--- config.mk ---
export PLATFORM = ihp-sg13g2
export DESIGN_NAME = seq_history
export DESIGN_NICKNAME = d
export VERILOG_FILES = /design/src/rtl/seq_pkg.sv /design/src/rtl/seq_history.sv
export SDC_FILE = /design/constraint.sdc
export NUM_CORES = 1
export LEC_CHECK = 0
export BUFFER_PORTS_ARGS = -buffer_cell sg13g2_buf_2
export CORE_MARGIN = 30
export CORE_UTILIZATION = 55
export DETAILED_ROUTE_END_ITERATION = 6
export HOLD_SLACK_MARGIN = 0.06
export PLACE_DENSITY = 0.93
export SLEW_MARGIN = 20
export SYNTH_ARGS = -nofsm -noshare
export SYNTH_HDL_FRONTEND = slang
export SYNTH_SLANG_ARGS = --single-unit
--- constraint.sdc ---
create_clock -name clk -period 3.95 [get_ports clk]
set_input_delay 0.5925 -clock clk [delete_from_list [all_inputs] [get_ports clk]]
set_output_delay 0.5925 -clock clk [all_outputs]
set_load 0.02 [all_outputs]
--- src/rtl/seq_pkg.sv ---
// seq_pkg: shared types and default thresholds for the sequence checker
package seq_pkg;
    typedef enum logic {HUNT, LOCKED} state_t;
    typedef logic [31:0] sample_t;
    localparam int DEF_LOCK_THRESH = 4;
    localparam int DEF_LOSS_THRESH = 3;
endpackage

--- src/rtl/seq_history.sv ---
// seq_history: three-deep sample history with fill tracking
module seq_history
    import seq_pkg::*;
(
    input  logic        clk,
    input  logic        reset,
    input  logic        shift_en,
    input  logic        flush,
    input  logic [31:0] data_i,
    output logic [31:0] h0,
    output logic [31:0] h1,
    output logic [31:0] h2,
    output logic        full
);
    logic [1:0] fill;
    // shift new samples in; flush only forgets how many are valid
    always_ff @(posedge clk or posedge reset) begin
        if (reset) begin
            h0   <= '0;
            h1   <= '0;
            h2   <= '0;
            fill <= '0;
        end else if (flush) begin
            fill <= '0;
        end else if (shift_en) begin
            h2   <= h1;
            h1   <= h0;
            h0   <= sample_t'(data_i);
            fill <= full ? fill : fill + 2'd1;
        end
    end
    assign full = fill == 2'd3;
endmodule

Yosys cells after proc, flatten, opt, wreduce, memory -nomap -nowiden
Cells that the tools add are included. Widths: inputs -> output; s select.

RAM bits: 0. Output and inout bits: 97. Bits in read-only memories: 0. Bits in latches: 0. Word-level logic and storage cells: 14. Flip-flop bits (word level): 98. Input bits: 36. Memories: 0.

Shifts and indexed selects: 0. Muxes and demuxes: 3. Equal/unequal tests: 2. Div/mod/pow operators: 0. Bitwise operators: 1. $add $sub $neg: 1. $lt $le $gt $ge: 0. Reductions and logical operators: 3. $mul: 0.

Operators by type and width (number): $mux 2 (3); $reduce_and 2->1 (2); $add 2x1->2 const B (1); $eq 2x2->1 const B (1); $ne 2x2->1 const B (1); $reduce_bool 2->1 (1); $not 1->1 (1).

Logic depth before layout (Yosys ltp)
Gate-level depths: netlist (run 1).

Depth in word-level cells: 4. Gate-level depth with buffers: 5. Mapped depth without buffers: 2.

Least setup slack after synthesis (run 1)
OpenSTA, ideal clock, no wires.

Path kind: input to register. From: in shift_en. To: reg h1[0]. Required time: 3828 ps. Cell stages on the path: 5. Library setup time: 122 ps. Slack: 2738 ps. Buffers on the path: 3. Arrival time: 1089 ps. Path through: nor2b_2 -> buf_8 -> buf_16 -> buf_16 -> mux2_1.

Word-level cells in the longest chain between the ends: 1.

RTL lines: start, declared (RTL line seq_history.sv:7) `input logic shift_en,`; $reduce_and 2->1 (no source line); end signal, assigned (RTL line seq_history.sv:20) `h1 <= '0;`; end signal, assigned (RTL line seq_history.sv:27) `h1 <= h0;`; end, declared (RTL line seq_history.sv:11) `output logic [31:0] h1,`.

Every way passes these cells. A chain may end at the register's enable or synchronous reset.

Worst setup path in the final report (run 1)
From: in shift_en. To: reg h2[3].

Word-level cells in the longest chain between the ends: 1.

RTL lines: $reduce_and 2->1 (no source line); end signal, assigned (RTL line seq_history.sv:21) `h2 <= '0;`; end signal, assigned (RTL line seq_history.sv:26) `h2 <= h1;`; end, declared (RTL line seq_history.sv:12) `output logic [31:0] h2,`.

Every way passes these cells.

==> results of run 1 <==
## flip-flops by register name, summed over array words and instances, names as in the netlist
register  flops
fill          2
h0           32
h1           32
h2           32
## stage by stage
stage / cell area (um^2) / power (uW)
2_1_floorplan: 7010 / 2020
3_3_place_gp: 8050 / 2250
3_5_place_dp: 8050 / 2280
4_1_cts: 8520 / 2840
5_1_grt: 8520 / 2910
6_report: 8520 / 2800
## how the worst min path moves through the flow
stage | start | endpoint
6_report | h2[2]$_DFFE_PP0P_ | h2[2]$_DFFE_PP0P_
5_1_grt | h2[28]$_DFFE_PP0P_ | h2[28]$_DFFE_PP0P_
4_1_cts | fill[1]$_DFFE_PP0P_ | fill[1]$_DFFE_PP0P_
3_5_place_dp | fill[1]$_DFFE_PP0P_ | fill[1]$_DFFE_PP0P_
3_3_place_gp | fill[1]$_DFFE_PP0P_ | fill[1]$_DFFE_PP0P_
2_1_floorplan | fill[1]$_DFFE_PP0P_ | fill[1]$_DFFE_PP0P_
## cell usage in the layout (no fill, tap or decap), drive strengths merged
| master | instances |
|---|---|
| a21oi | 1 |
| mux2 | 96 |
| nand3b | 1 |
| and2 | 1 |
| inv | 16 |
| buf | 179 |
| nor2b | 1 |
| nor2 | 1 |
| and3 | 1 |
| dfrbpq | 98 |
| or2 | 1 |
## cells in the mapped netlist
cell,instances,area [um^2]
a21oi_1,1,9.07
buf_8,6,142
inv_1,2,10.9
and3_1,1,12.7
nor2_1,1,7.26
dfrbpq_1,98,4800
or2_2,1,10.9
nand3b_1,1,12.7
mux2_2,6,120
and2_1,1,9.07
buf_16,5,227
nor2b_2,1,12.7
mux2_1,90,1630
## cells by family (layout without fill, tap and decap cells)
logic type,Yosys count,count (layout),share of synthesized area (%)
flip-flops,98,98,68.5
multiplexers,96,96,25.0
buffers and inverters,13,195,5.41
AND/OR/NAND/NOR,6,6,0.932
AO/OA/AOI/OAI,1,1,0.129
## worst max-delay path, stage by stage
cell and delay (ns):
buf_2 0.07, nor2b_2 0.19, buf_1 0.20, buf_1 0.23, buf_1 0.23, buf_1 0.25
mux2_1 0.21
## routing by layer
metal | vias to the layer above | routed length (um) | track usage (%)
Metal4 | 0 | 170 | 0
Metal1 | 1193 | - | -
Metal5 | - | 0 | 0
Metal2 | 1047 | 8900 | 18.5
Metal3 | 24 | 5270 | 8.32
## power breakdown
part           switching [uW]  internal (uW)  total [uW]
sequential               99.2           1630        1730
combinational             272            249         521
clock                     240            316         557
## cell type report
class | instances | area (um^2)
Inverter | 2 | 10.9
Sequential cell | 98 | 4800
Timing Repair Buffer | 162 | 1420
Multi-Input combinational cell | 103 | 1830
Clock buffer | 17 | 392
Clock inverter | 14 | 76.2
Fill cell | 523 | 3790
==> flow_summary_export.csv, run 1 <==
group,metric,value,unit
run_status,status,"complete, but fails checks",
run_status,violations,"max-fanout violations",
worst_setup_path,critical_path_class,"input pin to flop",
yosys,syn_inst,214,
clocking,htreeDepth,4,
worst_setup_path,crit_start,"shift_en",
global_route,antenna_found_initial,0,
finish,nNetsFinal,420,
clocking,ctsLongestPathBuffers,2,
worst_setup_path,endpoint,"h2[3]$_DFFE_PP0P_",
clocking,ctsHoldBuffers,0,
worst_hold_path,hold_path_depth,1,
clocking,clk_latency,0.34,ns
timing,setup_viol,0,
global_route,grt-ovfl-total,0,
yosys,syn_avg_cell_area,32.7,um^2
floorplan,chipWidth,173,um
clocking,root_buffer,"buf_4",
timing,final.setup.tns,0,ns
floorplan,start_util,56.9,%
worst_setup_path,rr_worst_depth,2,
timing,max_clock_freq,570,MHz
timing,rsz0062_at_grt,"false",
clocking,cts_resized,0,
detailed_routing,drtIter0Drc,154,
timing,hold_viol,0,
detailed_routing,drt_wl_total,14300,um
placed_design,gp_congestion,0.565,
floorplan,core,12300,um^2
timing,worst_slack,2.20,ns
placed_design,pre_cts_ws,1.84,ns
floorplan,fp.dieArea,29900,um^2
detailed_routing,first_pass_iters,4,
global_route,grt_use_total,6.41,%
worst_setup_path,r2r_end,"fill[0]$_DFFE_PP0P_",
worst_setup_path,critPathLaunchType,"input pin",
finish,fin_cells,396,
timing,clock_skew,0.00379,ns
worst_setup_path,cp.arrival,1.97,ns
worst_setup_path,crit_path_end_kind,"flop",
timing,min_period_over_period,44.4,%
timing,tightest_slew,0.236,ns
yosys,yosysWarnings,1,
timing,slew_headroom,90.6,%
global_route,grt_pass1_wl,20600,um
power_and_ir_drop,ir_drop,0.00280,V
floorplan,nWellTaps,0,
worst_setup_path,cp.required,4.17,ns
floorplan,boundaryPins,133,
clocking,path_clk_slew,0.04,ns
yosys,seq_area_frac_synth,68.5,%
finish,post-route-util,69.2,%
placed_design,hpwl,11800,um
detailed_routing,ant_nets,0,
finish,areaGrowthSynthToFinish,21.6,%
finish,n_antenna_cell,0,
worst_setup_path,crit_fanout,8,
timing,whs,0.317,ns
clocking,cts_buffers,17,
placed_design,dp.cells,365,
clocking,cts_tree,"done",
global_route,grt_pass1_vias,2472,
worst_setup_path,rrSetupSlack,3.39,ns
floorplan,die_h,173,um
worst_hold_path,min_path_type,"flop to flop",
detailed_routing,vias_per_cell,5.72,
timing,drv_fanout,1,
clocking,clkSinkCount,98,
floorplan,rows,29,
yosys,synth.distinct_cells,13,
power_and_ir_drop,p_per_area,329,nW/um^2
yosys,synthesis.nets,250,
clocking,postCtsSetupRepairBufs,0,
timing,final_max_slew_viol_count,0,
placed_design,port_buffers,132,
worst_setup_path,r2r-start,"fill[0]$_DFFE_PP0P_",
yosys,netlist_area,7010,um^2
detailed_routing,post_drt_wl_per_cell,36.2,um
detailed_routing,vias,2264,
detailed_routing,drt_drc_violations_left,0,
global_route,grt_max_degree,17,
finish,drive_gt1_share,39.6,%
yosys,ys_ff_latch,98,
power_and_ir_drop,power.leakage,0.306,uW
timing,finalCriticalPeriod,1.75,ns
flow_run,cap_violations,0,
(Power assumes the default switching activity.)
==> inputs of run 2 (changes only) <==
ABC_AREA = 1   (was unset)
CORE_UTILIZATION = 47   (was 55)
PLACE_DENSITY = 0.83   (was 0.93)
clock period = 1.5 ns   (was 3.95 ns; I/O delays follow)
==> flow_summary_export.csv, run 2 <==
group,metric,value,unit
worst_setup_path,rrSetupSlack,1.00,ns
detailed_routing,wl_metal2,10000,um
yosys,synthesis.nets,459,
yosys,yosysWarnings,1,
run_status,violations,"max-fanout violations",
timing,slew_headroom,91.1,%
detailed_routing,drt_drc_violations_left,0,
global_route,grt_max_degree,17,
timing,final_max_slew_viol_count,0,
timing,tightest_slew,0.223,ns
yosys,synth_xor_area_share,0,%
detailed_routing,post_drt_wl_per_cell,26.1,um
run_status,status,"complete, but fails checks",
detailed_routing,drt_wl_total,16900,um
detailed_routing,metal3WireLength,6500,um
yosys,synth_comb_area_leader,"simple AND/OR/NAND/NOR gates",
clocking,cts_tree,"done",
worst_hold_path,min_path_type,"input pin to flop",
yosys,synth_most_common_cell,"nand2_1",
global_route,antenna_found_initial,0,
clocking,ctsLongestPathBuffers,2,
floorplan,nWellTaps,0,
yosys,yosys-mux-area-fraction,0,%
clocking,clk_latency,0.33,ns
yosys,synth.distinct_cells,12,
detailed_routing,vias_per_cell,5.10,
timing,finalCriticalPeriod,1.14,ns
worst_hold_path,hold_path_depth,3,
floorplan,core,16600,um^2
worst_setup_path,rr_worst_depth,3,
clocking,clkSinkCount,98,
worst_hold_path,min-delay-start,"data_i[5]",
timing,min_period_over_period,76.0,%
detailed_routing,first_pass_iters,4,
finish,top_regs,"h0 (32), h1 (32), h2 (32)",
finish,nNetsFinal,671,
floorplan,boundaryPins,133,
global_route,grt_use_total,6.33,%
yosys,synth_top_area_share,60.7,%
clocking,root_buffer,"buf_4",
timing,setup_viol,0,
timing,clock_skew,0.00451,ns
detailed_routing,drtIter0Drc,124,
worst_setup_path,cp.arrival,1.35,ns
yosys,yosys-top-cells-area,"dfrbpq_1 (61%), nand2_1 (19%), nand2_2 (11%), buf_16 (5.7%), buf_4 (0.92%)",
yosys,ys_ff_latch,98,
flow_run,cap_violations,0,
yosys,synthFlopType,"dfrbpq_1",
timing,rsz0062_at_grt,"false",
power_and_ir_drop,power.leakage,0.487,uW
floorplan,die_h,190,um
placed_design,gp_congestion,0.534,
clocking,cts_buffers,17,
worst_setup_path,crit_fanout,8,
finish,final_common_cell,"nand2_1",
timing,drv_fanout,1,
power_and_ir_drop,p_per_area,679,nW/um^2
global_route,grt_pass1_wl,25300,um
worst_setup_path,cp.required,1.71,ns
floorplan,rows,34,
detailed_routing,vias,3298,
finish,final_cell_mix,"nand2_1 (212), buf_2 (141), dfrbpq_1 (98)",
clocking,htreeDepth,4,
worst_setup_path,critical_path_class,"input pin to flop",
detailed_routing,ant_nets,0,
placed_design,hpwl,13400,um
placed_design,port_buffers,132,
yosys,netlist_area,7910,um^2
finish,n_antenna_cell,0,
worst_setup_path,critPathLaunchType,"input pin",
floorplan,start_util,47.7,%
power_and_ir_drop,p_total,6730,uW
worst_setup_path,r2r_end,"fill[0]$_DFFE_PP0P_",
yosys,synth_simple_gate_area_share,30.9,%
worst_hold_path,hold_path_end,"h0[5]$_DFFE_PP0P_",
yosys,synth_top_area_cell,"dfrbpq_1",
global_route,grt_pass1_vias,3458,
yosys,seq_area_frac_synth,60.7,%
timing,hold_viol,0,
floorplan,chipWidth,190,um
global_route,grt-ovfl-total,0,
timing,max_clock_freq,877,MHz
clocking,path_clk_slew,0.04,ns
finish,areaGrowthSynthToFinish,25.2,%
yosys,syn_inst,423,
worst_setup_path,r2r-start,"fill[0]$_DFFE_PP0P_",
finish,drive_gt1_share,37.9,%
floorplan,fp.dieArea,36000,um^2
finish,n_fill_cell,876,
yosys,synth_compound_area_share,0.115,%
power_and_ir_drop,ir_drop,0.0127,V
yosys,syn_avg_cell_area,18.7,um^2
timing,final.setup.tns,0,ns
detailed_routing,metal4_length,346,um
yosys,synthTopCellsByCount,"nand2_1 (212), dfrbpq_1 (98), nand2_2 (81)",
worst_setup_path,crit_path_end_kind,"flop",
-- run 2: worst max-delay path by stage --
stage / start / endpoint / slack [ns] / cells after the start
floorplan: reset / fill[0]$_DFFE_PP0P_ / 0.21 / 1
global placement: flush / h0[25]$_DFFE_PP0P_ / 0.42 / 7
detailed placement: flush / h2[0]$_DFFE_PP0P_ / 0.37 / 7
CTS: flush / h2[0]$_DFFE_PP0P_ / 0.35 / 8
global route: flush / h2[0]$_DFFE_PP0P_ / 0.28 / 8
finish: flush / h2[0]$_DFFE_PP0P_ / 0.36 / 8
-- run 2: final cells by class --
class / count / area [um^2] / share of cell area (%)
timing repair buffer: 215 / 2140 / 21.6
sequential: 98 / 4800 / 48.5
inverter: 6 / 38.1 / 0.385
multi-input combinational: 297 / 2450 / 24.8
clock buffer: 17 / 392 / 3.96
clock inverter: 14 / 76.2 / 0.770
-- run 2: stage by stage --
stage               instance area [um^2]  hold WS [ns]  cells  setup slack, ns  util (%)
floorplan                           7910         0.278    423            0.211         -
global placement                    8910         0.280    584            0.418      53.7
detailed placement                  8910         0.283    584            0.369      53.7
CTS                                 9870        0.0607    645            0.351      59.5
global route                        9900        0.0742    647            0.277      59.7
finish                              9900        0.0835    647            0.360      59.7
-- run 2: layer usage --
layer,vias to the layer above,track usage [%],part of all wire [%]
Metal3,42,9.01,39
Metal2,1467,17.0,59
Metal5,-,0,0
Metal1,1789,-,-
Metal4,0,0.221,2.1
-- run 2: worst max-delay path: stages --
cell and delay [ns]:
dlygate4sd3_1 0.35, buf_2 0.09, inv_2 0.04, nand2_2 0.08, buf_1 0.18, buf_1 0.24, nand2_1 0.11, nand2_1 0.05
-- run 2: timing repair --
item	CTS	global route
setup buffers	0	0
endpoints found under the hold margin	30	2
resized for setup	0	0
hold buffers	30	2
-- run 2: cells by family (layout without fill, tap and decap cells) --
kind of cell / after synthesis / after routing
flip-flops: 98 / 98
AND/OR/NAND/NOR: 296 / 296
AO/OA/AOI/OAI: 1 / 1
buffers and inverters: 28 / 252
-- run 2: power by group --
| part | internal, uW | total, uW | switching, uW |
|---|---|---|---|
| clock network | 832 | 1480 | 651 |
| registers | 4030 | 4230 | 198 |
| logic | 429 | 1020 | 589 |
==> inputs of run 3 (changes only) <==
CORE_UTILIZATION = 53   (was 47)
PLACE_DENSITY = 0.88   (was 0.83)
clock period = 1.06 ns   (was 1.5 ns; I/O delays follow)
==> flow_summary_export.csv, run 3 (synthesis gave the netlist of run 2 again) <==
group,metric,value,unit
run_status,status,"complete, but fails checks",
run_status,violations,"max-fanout violations",
timing,tightest_slew,0.238,ns
detailed_routing,wl_metal2,10200,um
finish,areaGrowthSynthToFinish,27.2,%
timing,setup_viol,0,
detailed_routing,post_drt_wl_per_cell,26.5,um
detailed_routing,vias,3397,
clocking,clkSinkCount,98,
finish,n_antenna_cell,0,
timing,hold_viol,0,
power_and_ir_drop,p_per_area,950,nW/um^2
timing,final_max_slew_viol_count,0,
detailed_routing,drt_drc_violations_left,0,
flow_run,cap_violations,0,
timing,final.setup.tns,0,ns
finish,final_common_cell,"nand2_1",
timing,worst_slack,0.0700,ns
finish,final_cell_mix,"nand2_1 (212), buf_2 (143), dfrbpq_1 (98)",
global_route,grt_use_total,7.08,%
floorplan,boundaryPins,133,
timing,rsz0062_at_grt,"false",
clocking,ctsLongestPathBuffers,2,
worst_setup_path,cp.required,1.27,ns
worst_setup_path,critPathLaunchType,"input pin",
placed_design,hpwl,13500,um
timing,drv_fanout,1,
clocking,clk_latency,0.33,ns
floorplan,chipWidth,182,um
finish,nNetsFinal,678,
worst_setup_path,crit_path_end_kind,"flop",
timing,max_clock_freq,1010,MHz
clocking,path_clk_slew,0.04,ns
clocking,postCtsSetupRepairBufs,0,
power_and_ir_drop,p_int,7510,uW
power_and_ir_drop,ir_drop,0.0154,V
global_route,grt-ovfl-total,0,
timing,clock_skew,0.00252,ns
floorplan,core,14700,um^2
finish,drive_gt1_share,39.0,%
floorplan,rows,32,
clocking,root_buffer,"buf_4",
clocking,cts_tree,"done",
worst_setup_path,cp.arrival,1.20,ns
floorplan,fp.dieArea,33200,um^2
power_and_ir_drop,switching_share,21.5,%
power_and_ir_drop,switchingPower,2050,uW
detailed_routing,metal4_length,477,um
placed_design,gp_congestion,0.535,
floorplan,start_util,53.6,%
worst_setup_path,critical_path_class,"input pin to flop",
detailed_routing,ant_nets,0,
floorplan,nWellTaps,0,
finish,top_regs,"h0 (32), h1 (32), h2 (32)",
placed_design,port_buffers,132,
clocking,htreeDepth,4,
worst_hold_path,min_path_type,"input pin to flop",
global_route,antenna_found_initial,0,
power_and_ir_drop,clkPwrFrac,22.0,%
detailed_routing,drt_wl_total,17300,um
worst_setup_path,crit_fanout,8,
power_and_ir_drop,p_comb_share,15.4,%
timing,min_period_over_period,93.4,%
detailed_routing,metal3WireLength,6720,um
timing,slew_headroom,90.5,%
global_route,grt_max_degree,17,
detailed_routing,first_pass_iters,4,
power_and_ir_drop,power.leakage,0.376,uW
timing,finalCriticalPeriod,0.990,ns
global_route,grt_pass1_wl,26400,um
floorplan,die_h,182,um
detailed_routing,vias_per_cell,5.19,
detailed_routing,drtIter0Drc,150,
global_route,grt_pass1_vias,3604,
placed_design,pre_cts_ws,0.0839,ns
power_and_ir_drop,seqPwrFrac,62.6,%
clocking,cts_buffers,17,
[run 3: per-stage QoR]
stage	power, uW	hold slack [ns]	cells	utilization, %	cell area (um^2)
global route	9930	0.0842	654	68.2	10100
detailed placement	7460	0.282	589	61.3	9040
finish	9560	0.112	654	68.2	10100
global placement	7400	0.282	588	61.2	9030
CTS	9640	0.0960	654	68.2	10100
floorplan	6780	0.212	423	-	7920
[run 3: layer usage]
metal   GRT usage (%)  part of all wire (%)  vias up
Metal4              0                   2.7        0
Metal3           10.1                    39       72
Metal5              0                     0        -
Metal2           19.3                    59     1527
Metal1              -                     -     1798
[run 3: what timing repair did]
action / in CTS / in global routing
gates resized for setup: 0 / 1
endpoints found under the setup margin: 0 / 5
hold endpoints to repair: 34 / 0
hold buffers: 34 / 0
[run 3: final timing paths]
check	start	endpoint	slack, ns	cells after the start
max	flush	h0[20]$_DFFE_PP0P_	0.07	8
min	shift_en	fill[0]$_DFFE_PP0P_	0.11	5
max reg2reg	fill[0]$_DFFE_PP0P_	fill[1]$_DFFE_PP0P_	0.20	3
min reg2reg	h2[27]$_DFFE_PP0P_	h2[27]$_DFFE_PP0P_	0.29	2
max in group asynchronous	reset	h0[13]$_DFFE_PP0P_	0.54	4
min in group asynchronous	reset	h1[21]$_DFFE_PP0P_	0.16	3
[run 3: worst max-delay path: stages]
cell and delay [ns]:
dlygate4sd3_1 0.38, buf_2 0.10, nor2_2 0.11, buf_8 0.11, buf_1 0.14, buf_8 0.12
nand2_1 0.05, nand2_1 0.04
[run 3: power by group through the flow]
stage,clock network [uW],logic [uW],registers (uW)
4_1_cts,2140,1500,5990
3_3_place_gp,0,1390,6010
5_1_grt,2280,1620,6030
3_5_place_dp,0,1420,6030
2_1_floorplan,0,492,6290
6_report,2100,1470,5990
[run 3: cell type report]
type,count,area (um^2)
clock buffer,17,392
clock inverter,14,76.2
fill,670,4680
inverter,6,41.7
multi-input combinational,297,2450
sequential,98,4800
timing repair buffer,222,2300
